==> src/rtl/debounce_pkg.sv <==
// debounce_pkg: shared types for the debounce controller and its channels.
package debounce_pkg;
  localparam int CNT_W = 4;
  typedef enum logic {IDLE, PRESENT} arb_state_t;
  typedef struct packed {
    logic [3:0] ch;
    logic       rise;
  } debounce_event_t;
endpackage

==> src/rtl/debounce_ch.sv <==
// debounce_ch: two-flop synchroniser, tick-sampled stability counter and debounced level with edge pulse.
module debounce_ch
  import debounce_pkg::*;
#(
  parameter int   STABLE_CNT = 4,
  parameter logic IDLE       = 1'b0
) (
  input  logic clk,
  input  logic rst,
  input  logic i_tick,
  input  logic i_raw,
  output logic o_level,
  output logic o_edge
);
  logic [1:0]       r_sync;
  logic [CNT_W-1:0] r_cnt;
  logic             r_level;
  logic             w_diff;
  logic             w_flip;
  assign w_diff  = r_sync[1] ^ r_level;
  assign w_flip  = i_tick & w_diff & (r_cnt == CNT_W'(STABLE_CNT - 1));
  assign o_edge  = w_flip;
  assign o_level = r_level;
  always_ff @(posedge clk or negedge rst) begin
    if (!rst) begin
      r_sync  <= {2{IDLE}};
      r_cnt   <= '0;
      r_level <= IDLE;
    end else begin
      r_sync <= {r_sync[0], i_raw};
      if (i_tick) begin
        r_cnt <= (!w_diff || w_flip) ? '0 : r_cnt + 1'b1;
        if (w_flip) r_level <= ~r_level;
      end
    end
  end
endmodule

==> src/rtl/debounce_ctrl.sv <==
// debounce_ctrl: per-channel debounce plus round-robin event serialiser with irq.
// Optional overrun tracking enabled by defining DEBOUNCE_CTRL_OVERRUN_EN.
module debounce_ctrl
  import debounce_pkg::*;
#(
  parameter int                N_CH       = 4,
  parameter logic [31:0]       TICK_DIV   = 32'h000fffff,
  parameter int                STABLE_CNT = 4,
  parameter logic [N_CH-1:0]   IDLE_LEVEL = '0,
  localparam int               CH_W       = $clog2(N_CH)
) (
  input  logic            clk,
  input  logic            rst,
  input  logic [N_CH-1:0] raw_in,
  output logic [N_CH-1:0] level_out,
  output logic            ev_valid,
  input  logic            ev_ready,
  output logic [CH_W-1:0] ev_ch,
  output logic            ev_rise,
  output logic            irq,
  output logic [N_CH-1:0] overrun,
  input  logic [N_CH-1:0] ovr_clr
);
  logic [31:0]     r_tick_cnt;
  logic            w_tick;
  logic [N_CH-1:0] w_edge;
  logic [N_CH-1:0] r_pending;
  logic [N_CH-1:0] r_pol;
  logic [N_CH-1:0] w_clr;
  logic [3:0]      r_rr;
  logic [CH_W-1:0] w_k;
  logic            w_found;
  arb_state_t      r_state;
  debounce_event_t r_ev;
  debounce_event_t w_sel;
  assign w_tick   = r_tick_cnt == TICK_DIV - 32'd1;
  assign ev_valid = r_state == PRESENT;
  assign ev_ch    = r_ev.ch[CH_W-1:0];
  assign ev_rise  = r_ev.rise;
  assign irq      = |r_pending | ev_valid;
  always_ff @(posedge clk or negedge rst) begin
    if (!rst) r_tick_cnt <= '0;
    else r_tick_cnt <= w_tick ? '0 : r_tick_cnt + 32'd1;
  end
  for (genvar c = 0; c < N_CH; c++) begin : g_ch
    debounce_ch #(.STABLE_CNT(STABLE_CNT), .IDLE(IDLE_LEVEL[c])) u_ch (
      .clk    (clk),
      .rst    (rst),
      .i_tick (w_tick),
      .i_raw  (raw_in[c]),
      .o_level(level_out[c]),
      .o_edge (w_edge[c])
    );
  end
  // first pending channel at or after the rr pointer, wrapping; only loaded in IDLE
  always_comb begin
    w_found = 1'b0;
    w_sel   = '0;
    w_clr   = '0;
    w_k     = '0;
    for (int i = 0; i < N_CH; i++) begin
      w_k = CH_W'((int'(r_rr) + i) % N_CH);
      if (!w_found && r_pending[w_k]) begin
        w_found    = 1'b1;
        w_sel.ch   = 4'(w_k);
        w_sel.rise = r_pol[w_k];
        w_clr[w_k] = r_state == IDLE;
      end
    end
  end
  always_ff @(posedge clk or negedge rst) begin
    if (!rst) begin
      r_pending <= '0;
      r_pol     <= '0;
      r_rr      <= '0;
      r_ev      <= '0;
      r_state   <= IDLE;
    end else begin
      r_pending <= (r_pending & ~w_clr) | w_edge;
      r_pol     <= (r_pol & ~w_edge) | (w_edge & ~level_out);
      if (r_state == IDLE && w_found) begin
        r_ev    <= w_sel;
        r_state <= PRESENT;
      end else if (r_state == PRESENT && ev_ready) begin
        r_state <= IDLE;
        r_rr    <= (r_ev.ch == 4'(N_CH - 1)) ? '0 : r_ev.ch + 4'd1;
      end
    end
  end
`ifdef DEBOUNCE_CTRL_OVERRUN_EN
  logic [N_CH-1:0] r_ovr;
  always_ff @(posedge clk or negedge rst) begin
    if (!rst) r_ovr <= '0;
    else r_ovr <= (r_ovr & ~ovr_clr) | (w_edge & r_pending & ~w_clr);
  end
  assign overrun = r_ovr;
`else
  logic w_unused;
  assign w_unused = ^ovr_clr;
  assign overrun  = '0;
`endif
endmodule

==> config.mk <==
export PLATFORM = ihp-sg13g2
export DESIGN_NAME = debounce_ctrl
export DESIGN_NICKNAME = d
export VERILOG_FILES = /design/src/rtl/debounce_pkg.sv /design/src/rtl/debounce_ch.sv /design/src/rtl/debounce_ctrl.sv
export SDC_FILE = /design/constraint.sdc
export NUM_CORES = 1
export LEC_CHECK = 0
export ABC_AREA = 1
export BUFFER_PORTS_ARGS = -buffer_cell sg13g2_buf_2
export CAP_MARGIN = 25
export CELL_PAD_IN_SITES_DETAIL_PLACEMENT = 1
export CELL_PAD_IN_SITES_GLOBAL_PLACEMENT = 1
export CORE_ASPECT_RATIO = 1.75
export CORE_MARGIN = 20
export CORE_UTILIZATION = 38
export DETAILED_ROUTE_END_ITERATION = 7
export PLACE_DENSITY_LB_ADDON = 0.15
export SLEW_MARGIN = 5
export SYNTH_ARGS = -nofsm -noshare
export SYNTH_HDL_FRONTEND = slang
export SYNTH_SLANG_ARGS = --single-unit
==> constraint.sdc <==
create_clock -name clk -period 2.25 [get_ports clk]
set_input_delay 0 -clock clk [delete_from_list [all_inputs] [get_ports clk]]
set_output_delay 0 -clock clk [all_outputs]
set_load 0.01 [all_outputs]
==> results.yml, run 1 <==
status:
  status: "finished, violations left"
  failed_checks: "max-fanout violations"
final_layout:
  fin_cells: 491
  antenna_cells: 0
  final_cell_mix: "dfrbpq_1, inv_1, nand2_1, nor2_1, nor3_1"
  syn2layout_area_growth_pct: 15.9
  final_common_cell: "dfrbpq_1"
  fin_nets: 498
  final_layout_size_suffix_gt1_frac: 0.0855
  stdcell_area_um2: 7820
sta:
  rsz0062_at_grt: "false"
  max_freq_mhz: 561
  slew_headroom: 0.886
  setup-tns-final_ns: 0
  setup_viol_count_final: 0
  hold_violations: 0
  fin_skew_ns: 0.00635
  tightest_slew_ns: 0.286
  drv_fanout: 1
  min_period_ns: 1.78
  report.final.slew_viol_count: 0
  worst_hold_slack_ns: 0.169
  fin_crit_sh: 0.792
synth:
  seq_area_frac_synth: 0.537
  synth_mux_area_frac: 0
  synth_xor_area_frac: 0.0516
  synthTopCellsByArea: "dfrbpq_1, nand2_1, nor2_1, inv_1, nor3_1"
  synth_compound_area_frac: 0.0773
  syn_area_um2: 6750
  synth_top_area_cell: "dfrbpq_1"
  synth_top_area_frac: 0.537
  yosysWarningCount: 1
  synth.avg_cell_area_um2: 15.3
  synth_comb_area_leader: "simple AND/OR/NAND/NOR gates"
  synth-simple-area-share: 0.271
  synthDistinctLibCells: 27
  synth_seq_cells: 74
  syn_inst: 440
clocking:
  cts_buffer_depth: 2
  insertion_delay_ns: 0.30
  cts_tree: "built"
  cts_htree_levels: 4
  cts_setup_buffers: 0
  hold_buffers: 6
  cts-resized-gates: 0
  cts_root_buf: "buf_8"
  cts_sinks: 74
  cts_buffers: 17
  path_clk_slew_ns: 0.03
placed_design:
  port_buffers: 15
  numPlacedInstances: 462
  dp_hpwl_um: 9490
  globalplace.congestion: 0.485
  placed_cell_area_um2: 6940
floorplanning:
  io_pins: 24
  core_um2: 17100
  nWellTaps: 0
  dieHeight_um: 216
  core.rowCount: 45
  dieArea_um2: 30500
  start_util: 0.396
  fp.dieW_um: 141
worst_hold_path:
  hold_start: "raw_in[2]"
  holdCritPathClass: "input port to register"
routing:
  wl_metal2_um: 7460
  metal3_length_um: 4490
  vias: 2980
  routedWlPerCell_um: 24.9
  wl_um: 12200
  dr.first_iter.drc_count: 141
  drtAntennaViolNets: 0
  drc: 0
  avgViaCountPerCell: 6.07
  first_pass_iters: 4
  metal4_length_um: 294
setup_path:
  reg2reg_from: "r_tick_cnt[0]"
  critPathArrivalTime_ns: 1.96
  crit_fanout: 5
  worstSetupEndpointType: "register"
  critPathLaunch: "r_tick_cnt[0]"
  required_ns: 2.43
  crit_type: "register to register"
  start_kind: "register"
global_route:
  grt_usage: 0.0585
  grt_overflow_total: 0
  grt_pass1_wl_um: 19900
  grt_pass1_vias: 3165
  grt_max_degree: 17
  antenna_found_initial: 0
power_and_ir_drop:
  power_leakage_nw: 575
  ir_drop_v: 0.00212
  power_mw: 3.33
  power.density_nw_per_um2: 425
run:
  maxCapViolCount: 0
## synthesized netlist by cell type
cell type / n
and2_1: 4
nor2_2: 1
nor3_2: 4
nand3_1: 16
nor2_1: 57
a22oi_1: 6
and3_1: 1
a21o_1: 2
nor4_2: 1
nand2_2: 1
xor2_1: 13
inv_1: 56
nand2_1: 58
a21oi_1: 21
buf_1: 15
o21ai_1: 25
tielo: 1
nand4_1: 16
nor2b_1: 10
inv_2: 1
xnor2_1: 11
nor3_1: 31
a221oi_1: 1
dfrbpq_1: 74
nand2b_1: 5
nor4_1: 8
nand3b_1: 1
## per-stage QoR
step                utilization  worst slack (ns)
finish                    0.458             0.468
global route              0.458             0.283
CTS                       0.458             0.451
detailed placement        0.407             0.465
global placement          0.407             0.535
floorplan                     -             0.820
## state kept, by name (all words and copies together) (netlist names)
register	count
ev_rise	1
r_rr	2
ev_ch	2
g_ch.u_ch.r_cnt	16
ev_valid	1
r_pending	4
r_tick_cnt	32
g_ch.u_ch.o_level	4
g_ch.u_ch.r_sync	8
r_pol	4
## critical path, stage by stage (launching register included)
cell	delay (ns)
dfrbpq_1	0.23
nand2_2	0.08
nor3_2	0.13
nand3_1	0.23
nor3_2	0.22
nand4_1	0.26
nor3_2	0.22
nand3_1	0.16
nor2_1	0.09
a21oi_1	0.04
## final cells by class
type / count / area, µm²
flip-flops and latches: 74 / 3630
repair buffers: 40 / 376
clock inverters: 6 / 32.7
tie cells: 4 / 29.0
clock buffers: 17 / 749
inverters: 57 / 312
fillers: 1182 / 9240
multi-input cells: 293 / 2700
## routing by layer
layer   vias up  track usage  share of wire
Metal1     1598            -              -
Metal2     1344        0.167           0.61
Metal3       36       0.0775           0.37
Metal4        2            0          0.024
Metal5        -            0       0.000082
## kinds of logic (layout without fill, tap and decap cells)
group,count (synthesis),count (layout)
simple gates,214,214
xor+xnor,24,24
compound gates,55,55
flops,74,74
other cells,1,4
buf+inv,72,120
## power by group
part / switching, mW / internal (mW)
Sequential: 0.00125 / 1.78
Combinational: 0.0234 / 0.0125
Clock: 0.443 / 1.07
## worst paths after layout
path                                           to  slack, ns  cells after the start
hold / removal             g_ch[2].u_ch.r_sync[0]       0.17                      2
setup reg to reg                   r_tick_cnt[29]       0.47                      9
max in group asynchronous          r_tick_cnt[17]       1.25                      5
setup / recovery                   r_tick_cnt[29]       0.47                      9
hold reg to reg            g_ch[0].u_ch.r_sync[1]       0.19                      0
min in group asynchronous   g_ch[3].u_ch.r_cnt[2]       0.34                      2
Note: power is estimated with default switching activity, not from simulation.
==> run 2, diff against run 1 <==
==> constraint.sdc (replaced) <==
create_clock -name clk -period 1.5 [get_ports clk]
set_input_delay 0 -clock clk [delete_from_list [all_inputs] [get_ports clk]]
set_output_delay 0 -clock clk [all_outputs]
set_load 0.01 [all_outputs]
==> results.yml, run 2 (synthesis gave the netlist of run 1 again) <==
floorplanning:
  fp.dieW_um: 141
  nWellTaps: 0
  start_util: 0.396
  dieHeight_um: 216
  io_pins: 24
  core.rowCount: 45
  core_um2: 17100
  dieArea_um2: 30500
global_route:
  grt_usage: 0.0611
  grt_overflow_total: 0
  antenna_found_initial: 0
  grt_pass1_wl_um: 20900
  grt_max_degree: 17
  grt_pass1_vias: 3288
power_and_ir_drop:
  ir_drop_v: 0.00455
  swShare: 0.140
  power_switching_uw: 701
  pwr-share-comb: 0.012
  power.share.clock: 0.454
  seqPwrFrac: 0.534
  power_leakage_nw: 545
  power_mw: 4.99
  intPower_mw: 4.29
  power.density_nw_per_um2: 600
setup_path:
  cp.buffers_inverters: 2
  critPathArrivalTime_ns: 1.62
  worstSetupEndpointType: "register"
  required_ns: 1.67
  crit_type: "register to register"
  critPathMaxStageDelay_ns: 0.19
  slowest_stage: "dfrbpq_2"
  reg2reg_from: "r_tick_cnt[3]"
  crit_fanout: 4
  path_common_cell: "nor3_2"
  start_kind: "register"
  critPathLaunch: "r_tick_cnt[3]"
  path_cells: "inv_2 > nor3_2 > nand3_1 > buf_4 > nor3_2 > nand4_1 > nor3_2 > nand3_1 > nor2_1 > a21oi_1"
  cp_top_family: "simple AND/OR/NAND/NOR gates"
final_layout:
  final_common_cell: "dfrbpq_1"
  fin_nets: 540
  top_register: "r_tick_cnt"
  syn2layout_area_growth_pct: 23.2
  largest_reg_flops: 32
  final_layout_size_suffix_gt1_frac: 0.158
  fin_cells: 533
  final_cell_mix: "dfrbpq_1, inv_1, nand2_1, nor2_1, buf_1"
  top_regs: "r_tick_cnt (32), g_ch.u_ch.r_cnt (16), g_ch.u_ch.r_sync (8)"
  antenna_cells: 0
clocking:
  cts_sinks: 74
  cts_tree: "built"
  insertion_delay_ns: 0.29
  cts_htree_levels: 4
  cts_buffer_depth: 2
  cts_root_buf: "buf_8"
  cts_buffers: 17
  path_clk_slew_ns: 0.03
sta:
  tightest_slew_ns: 0.284
  fin_skew_ns: 0.00722
  max_freq_mhz: 690
  hold_violations: 0
  drv_fanout: 1
  report.final.slew_viol_count: 0
  rsz0062_at_grt: "true"
  slew_headroom: 0.887
  fin_crit_sh: 0.966
  min_period_ns: 1.45
  setup_viol_count_final: 0
routing:
  first_pass_iters: 4
  vias: 3208
  dr.first_iter.drc_count: 148
  wl_um: 12900
  avgViaCountPerCell: 6.02
  drtAntennaViolNets: 0
  drc: 0
  routedWlPerCell_um: 24.2
worst_hold_path:
  hold_start: "raw_in[1]"
  holdCritPathClass: "input port to register"
placed_design:
  dp_hpwl_um: 9930
  globalplace.congestion: 0.486
  numPlacedInstances: 493
  port_buffers: 15
status:
  failed_checks: "max-fanout violations"
  status: "finished, violations left"
run:
  maxCapViolCount: 0
-- run 2: cell count changes in the layout (fill, tap and decap cells not counted), moves of 6 or more --
cell      previous run  this run
dfrbpq_2             0         9
dfrbpq_1            74        65
buf_1               17        48
inv_1               62        56
-- run 2: power groups by stage --
stage                     logic [mW]  clock network [mW]  registers, mW
after floorplan              0.00915                   0           2.69
after global placement        0.0490                   0           2.69
after detailed placement      0.0496                   0           2.69
after CTS                     0.0594                2.31           2.67
after global routing          0.0654                2.39           2.67
final                         0.0587                2.27           2.67
-- run 2: final timing paths --
kind / depth (start not counted) / end / slack, ns
setup / recovery: 10 / r_tick_cnt[29] / 0.05
hold / removal: 2 / g_ch[1].u_ch.r_sync[0] / 0.17
setup reg to reg: 10 / r_tick_cnt[29] / 0.05
hold reg to reg: 0 / g_ch[1].u_ch.r_sync[1] / 0.19
max in group asynchronous: 4 / g_ch[2].u_ch.r_cnt[0] / 0.71
min in group asynchronous: 2 / g_ch[0].u_ch.r_cnt[1] / 0.34
-- run 2: layer usage --
metal | vias up | wire (µm) | track usage
Metal5 | - | 0 | 0
Metal2 | 1481 | 8020 | 0.175
Metal1 | 1685 | - | -
Metal4 | 0 | 229 | 0.000449
Metal3 | 42 | 4630 | 0.0797
-- run 2: stage by stage --
stage	cell area, µm²	TNS [ns]	util	worst slack, ns	hold slack [ns]
after floorplan	6770	0	-	0.0701	0.0322
after global placement	7230	0	0.423	0.0510	0.0909
after detailed placement	7230	-0.00174	0.423	-0.00174	0.0927
after CTS	8110	0	0.475	0.0143	0.149
after global routing	8320	-0.169	0.488	-0.0746	0.145
final	8320	0	0.488	0.0509	0.169
-- run 2: timing repair --
action | 4_1_cts | 5_1_grt
setup buffers | 0 | 11
resized for setup | 2 | 33
hold buffers | 6 | 0
endpoints found under the setup margin | 4 | 41
pin swaps | 1 | 10
hold endpoints to repair | 12 | 0
-- run 2: cell type report --
| cell class | count | area, µm² |
|---|---|---|
| tie | 4 | 29.0 |
| multi-input combinational | 293 | 2790 |
| clock buffer | 17 | 749 |
| timing repair buffer | 82 | 751 |
| fill | 1172 | 8740 |
| clock inverter | 6 | 32.7 |
| inverter | 57 | 327 |
| sequential | 74 | 3640 |
-- run 2: worst register-to-register path: stages (launching register included) --
cell and delay [ns]:
dfrbpq_2 0.19, inv_2 0.04, nor3_2 0.11, nand3_1 0.12, buf_4 0.11, nor3_2 0.13, nand4_1 0.17, nor3_2 0.18
nand3_1 0.15, nor2_1 0.09, a21oi_1 0.04
==> run 3, diff against run 2 <==
--- a/config.mk
+++ b/config.mk
@@ -5,7 +5,6 @@
 export SDC_FILE = /design/constraint.sdc
 export NUM_CORES = 1
 export LEC_CHECK = 0
-export ABC_AREA = 1
 export BUFFER_PORTS_ARGS = -buffer_cell sg13g2_buf_2
 export CAP_MARGIN = 25
 export CELL_PAD_IN_SITES_DETAIL_PLACEMENT = 1
==> results.yml, run 3 <==
sta:
  report.final.slew_viol_count: 0
  worst_hold_slack_ns: 0.0991
  finalWorstSetupSlack_ns: 0.0994
  rsz0062_at_grt: "false"
  tightest_slew_ns: 0.268
  slew_headroom: 0.893
  fin_crit_sh: 0.934
  max_freq_mhz: 714
  drv_fanout: 1
  hold_violations: 0
  setup-tns-final_ns: 0
  fin_skew_ns: 0.00555
  min_period_ns: 1.40
  setup_viol_count_final: 0
clocking:
  insertion_delay_ns: 0.30
  path_clk_slew_ns: 0.03
  cts_htree_levels: 4
  cts_root_buf: "buf_8"
  cts_buffer_depth: 2
  cts_buffers: 17
  cts_tree: "built"
  cts_sinks: 74
routing:
  routedWlPerCell_um: 26.2
  dr.first_iter.drc_count: 134
  highest_layer: "Metal4"
  wl_metal2_um: 8100
  avgViaCountPerCell: 6.16
  wl_um: 12400
  vias: 2916
  metal4_length_um: 225
  metal3_length_um: 4090
  drtAntennaViolNets: 0
  drc: 0
  first_pass_iters: 4
setup_path:
  critPathArrivalTime_ns: 1.57
  worstSetupEndpointType: "register"
  start_kind: "register"
  crit_type: "register to register"
  required_ns: 1.67
  crit_fanout: 8
floorplanning:
  fp.dieW_um: 141
  dieHeight_um: 217
  io_pins: 24
  nWellTaps: 0
  core.rowCount: 46
  dieArea_um2: 30600
  start_util: 0.387
  core_um2: 17500
global_route:
  grt_max_degree: 17
  grt_usage: 0.0585
  grt_pass1_wl_um: 19900
  grt_overflow_total: 0
  grt_pass1_vias: 3087
  antenna_found_initial: 0
placed_design:
  placed_cell_area_um2: 7080
  globalplace.congestion: 0.464
  port_buffers: 15
  dp_hpwl_um: 9400
  dp_worst_setup_slack_ns: 0.0973
  numPlacedInstances: 444
synth:
  synth.avg_cell_area_um2: 16.6
  synthDistinctLibCells: 31
  syn_area_um2: 6790
  synthFlopType: "dfrbpq_1"
  synth_compound_area_frac: 0.117
  synth_comb_area_leader: "simple AND/OR/NAND/NOR gates"
  yosysWarningCount: 1
  syn_inst: 409
  synth-simple-area-share: 0.215
  synth_xor_area_frac: 0.0770
  synth_mux_area_frac: 0.00535
  yosys-top-cells-count: "dfrbpq_1, o21ai_1, nor2_1"
  synth_top_area_cell: "dfrbpq_1"
  synthTopCellsByArea: "dfrbpq_1, o21ai_1, nor2_1, xnor2_1, xor2_1"
  synth_seq_cells: 74
  synth_top_area_frac: 0.534
  seq_area_frac_synth: 0.534
  yosysMostFrequentCell: "dfrbpq_1"
final_layout:
  top_register: "r_tick_cnt"
  final_layout_size_suffix_gt1_frac: 0.0909
  final_cell_mix: "dfrbpq_1, o21ai_1, nor2_1, buf_1, inv_1"
  largest_reg_flops: 32
  final_util: 0.454
  antenna_cells: 0
  final_common_cell: "dfrbpq_1"
  fin_cells: 473
  fin_nets: 480
  syn2layout_area_growth_pct: 17.1
  n_fill_cell: 1184
  stdcell_area_um2: 7950
  top_regs: "r_tick_cnt (32), g_ch.u_ch.r_cnt (16), g_ch.u_ch.r_sync (8)"
power_and_ir_drop:
  power_mw: 5.00
  ir_drop_v: 0.00563
  power.density_nw_per_um2: 628
  power_leakage_nw: 606
worst_hold_path:
  holdCritPathClass: "input port to asynchronous set/reset pin"
status:
  status: "finished, violations left"
  failed_checks: "max-fanout violations"
run:
  maxCapViolCount: 0
==> run 3: changes by cell type after synthesis, moves of 3 or more <==
cell,before,now
nand2_1,58,27
nand2b_1,5,10
buf_1,15,24
nor3_2,4,0
nor2_1,57,46
nor3_1,31,7
a21oi_1,21,13
o21ai_1,25,55
a22oi_1,6,9
or2_1,0,12
and4_1,0,4
inv_1,56,23
xnor2_1,11,22
==> run 3: timing repair <==
| action | CTS | global route |
|---|---|---|
| endpoints found under the hold margin | 7 | 0 |
| setup buffers | 0 | 1 |
| resized for setup | 0 | 1 |
| hold buffers | 5 | 0 |
| setup endpoints to repair | 0 | 6 |
==> run 3: critical path: stages (launching register included) <==
cell	delay, ns
dfrbpq_1	0.22
nand4_1	0.23
or2_1	0.18
or4_1	0.22
buf_4	0.11
buf_2	0.12
o21ai_1	0.13
o21ai_1	0.07
==> run 3: cells by family (layout without fill, tap and decap cells) <==
logic type | count (synthesis) | count (layout)
and+or+nand+nor | 163 | 163
AOI/OAI and AO/OA | 83 | 83
DFF | 74 | 74
buffers and inverters | 50 | 111
xor gates and xnor gates | 36 | 36
muxes | 2 | 2
other | 1 | 4
==> run 3: worst paths after layout <==
path | startpoint | to | slack, ns | cells past startpoint
max in group asynchronous | rst | r_pol[3] | 1.04 | 3
max reg2reg | r_tick_cnt[13] | g_ch[3].u_ch.r_cnt[3] | 0.1 | 7
min | rst | g_ch[1].u_ch.r_sync[1] | 0.1 | 2
min in group clk | raw_in[1] | g_ch[1].u_ch.r_sync[0] | 0.17 | 2
max | r_tick_cnt[13] | g_ch[3].u_ch.r_cnt[3] | 0.1 | 7
min reg2reg | g_ch[1].u_ch.r_sync[0] | g_ch[1].u_ch.r_sync[1] | 0.19 | 0
==> run 3: cell type report <==
cell class / count / area (µm²) / share of cell area
repair buffers: 65 / 579 / 0.0728
multi-input cells: 284 / 2810 / 0.354
clock inverters: 6 / 32.7 / 0.00411
flip-flops and latches: 74 / 3630 / 0.456
clock buffers: 17 / 749 / 0.0942
tie cells: 4 / 29.0 / 0.00365
inverters: 23 / 125 / 0.0157
==> run 3: layer usage <==
| metal | vias up | global-route usage |
|---|---|---|
| Metal5 | - | 0 |
| Metal4 | 0 | 0.000750 |
| Metal3 | 40 | 0.0692 |
| Metal2 | 1303 | 0.177 |
| Metal1 | 1573 | - |
==> run 3: report_power, final <==
group          internal (mW)  switching (mW)
Sequential              2.66         0.00350
Clock                   1.61           0.671
Combinational         0.0208          0.0378
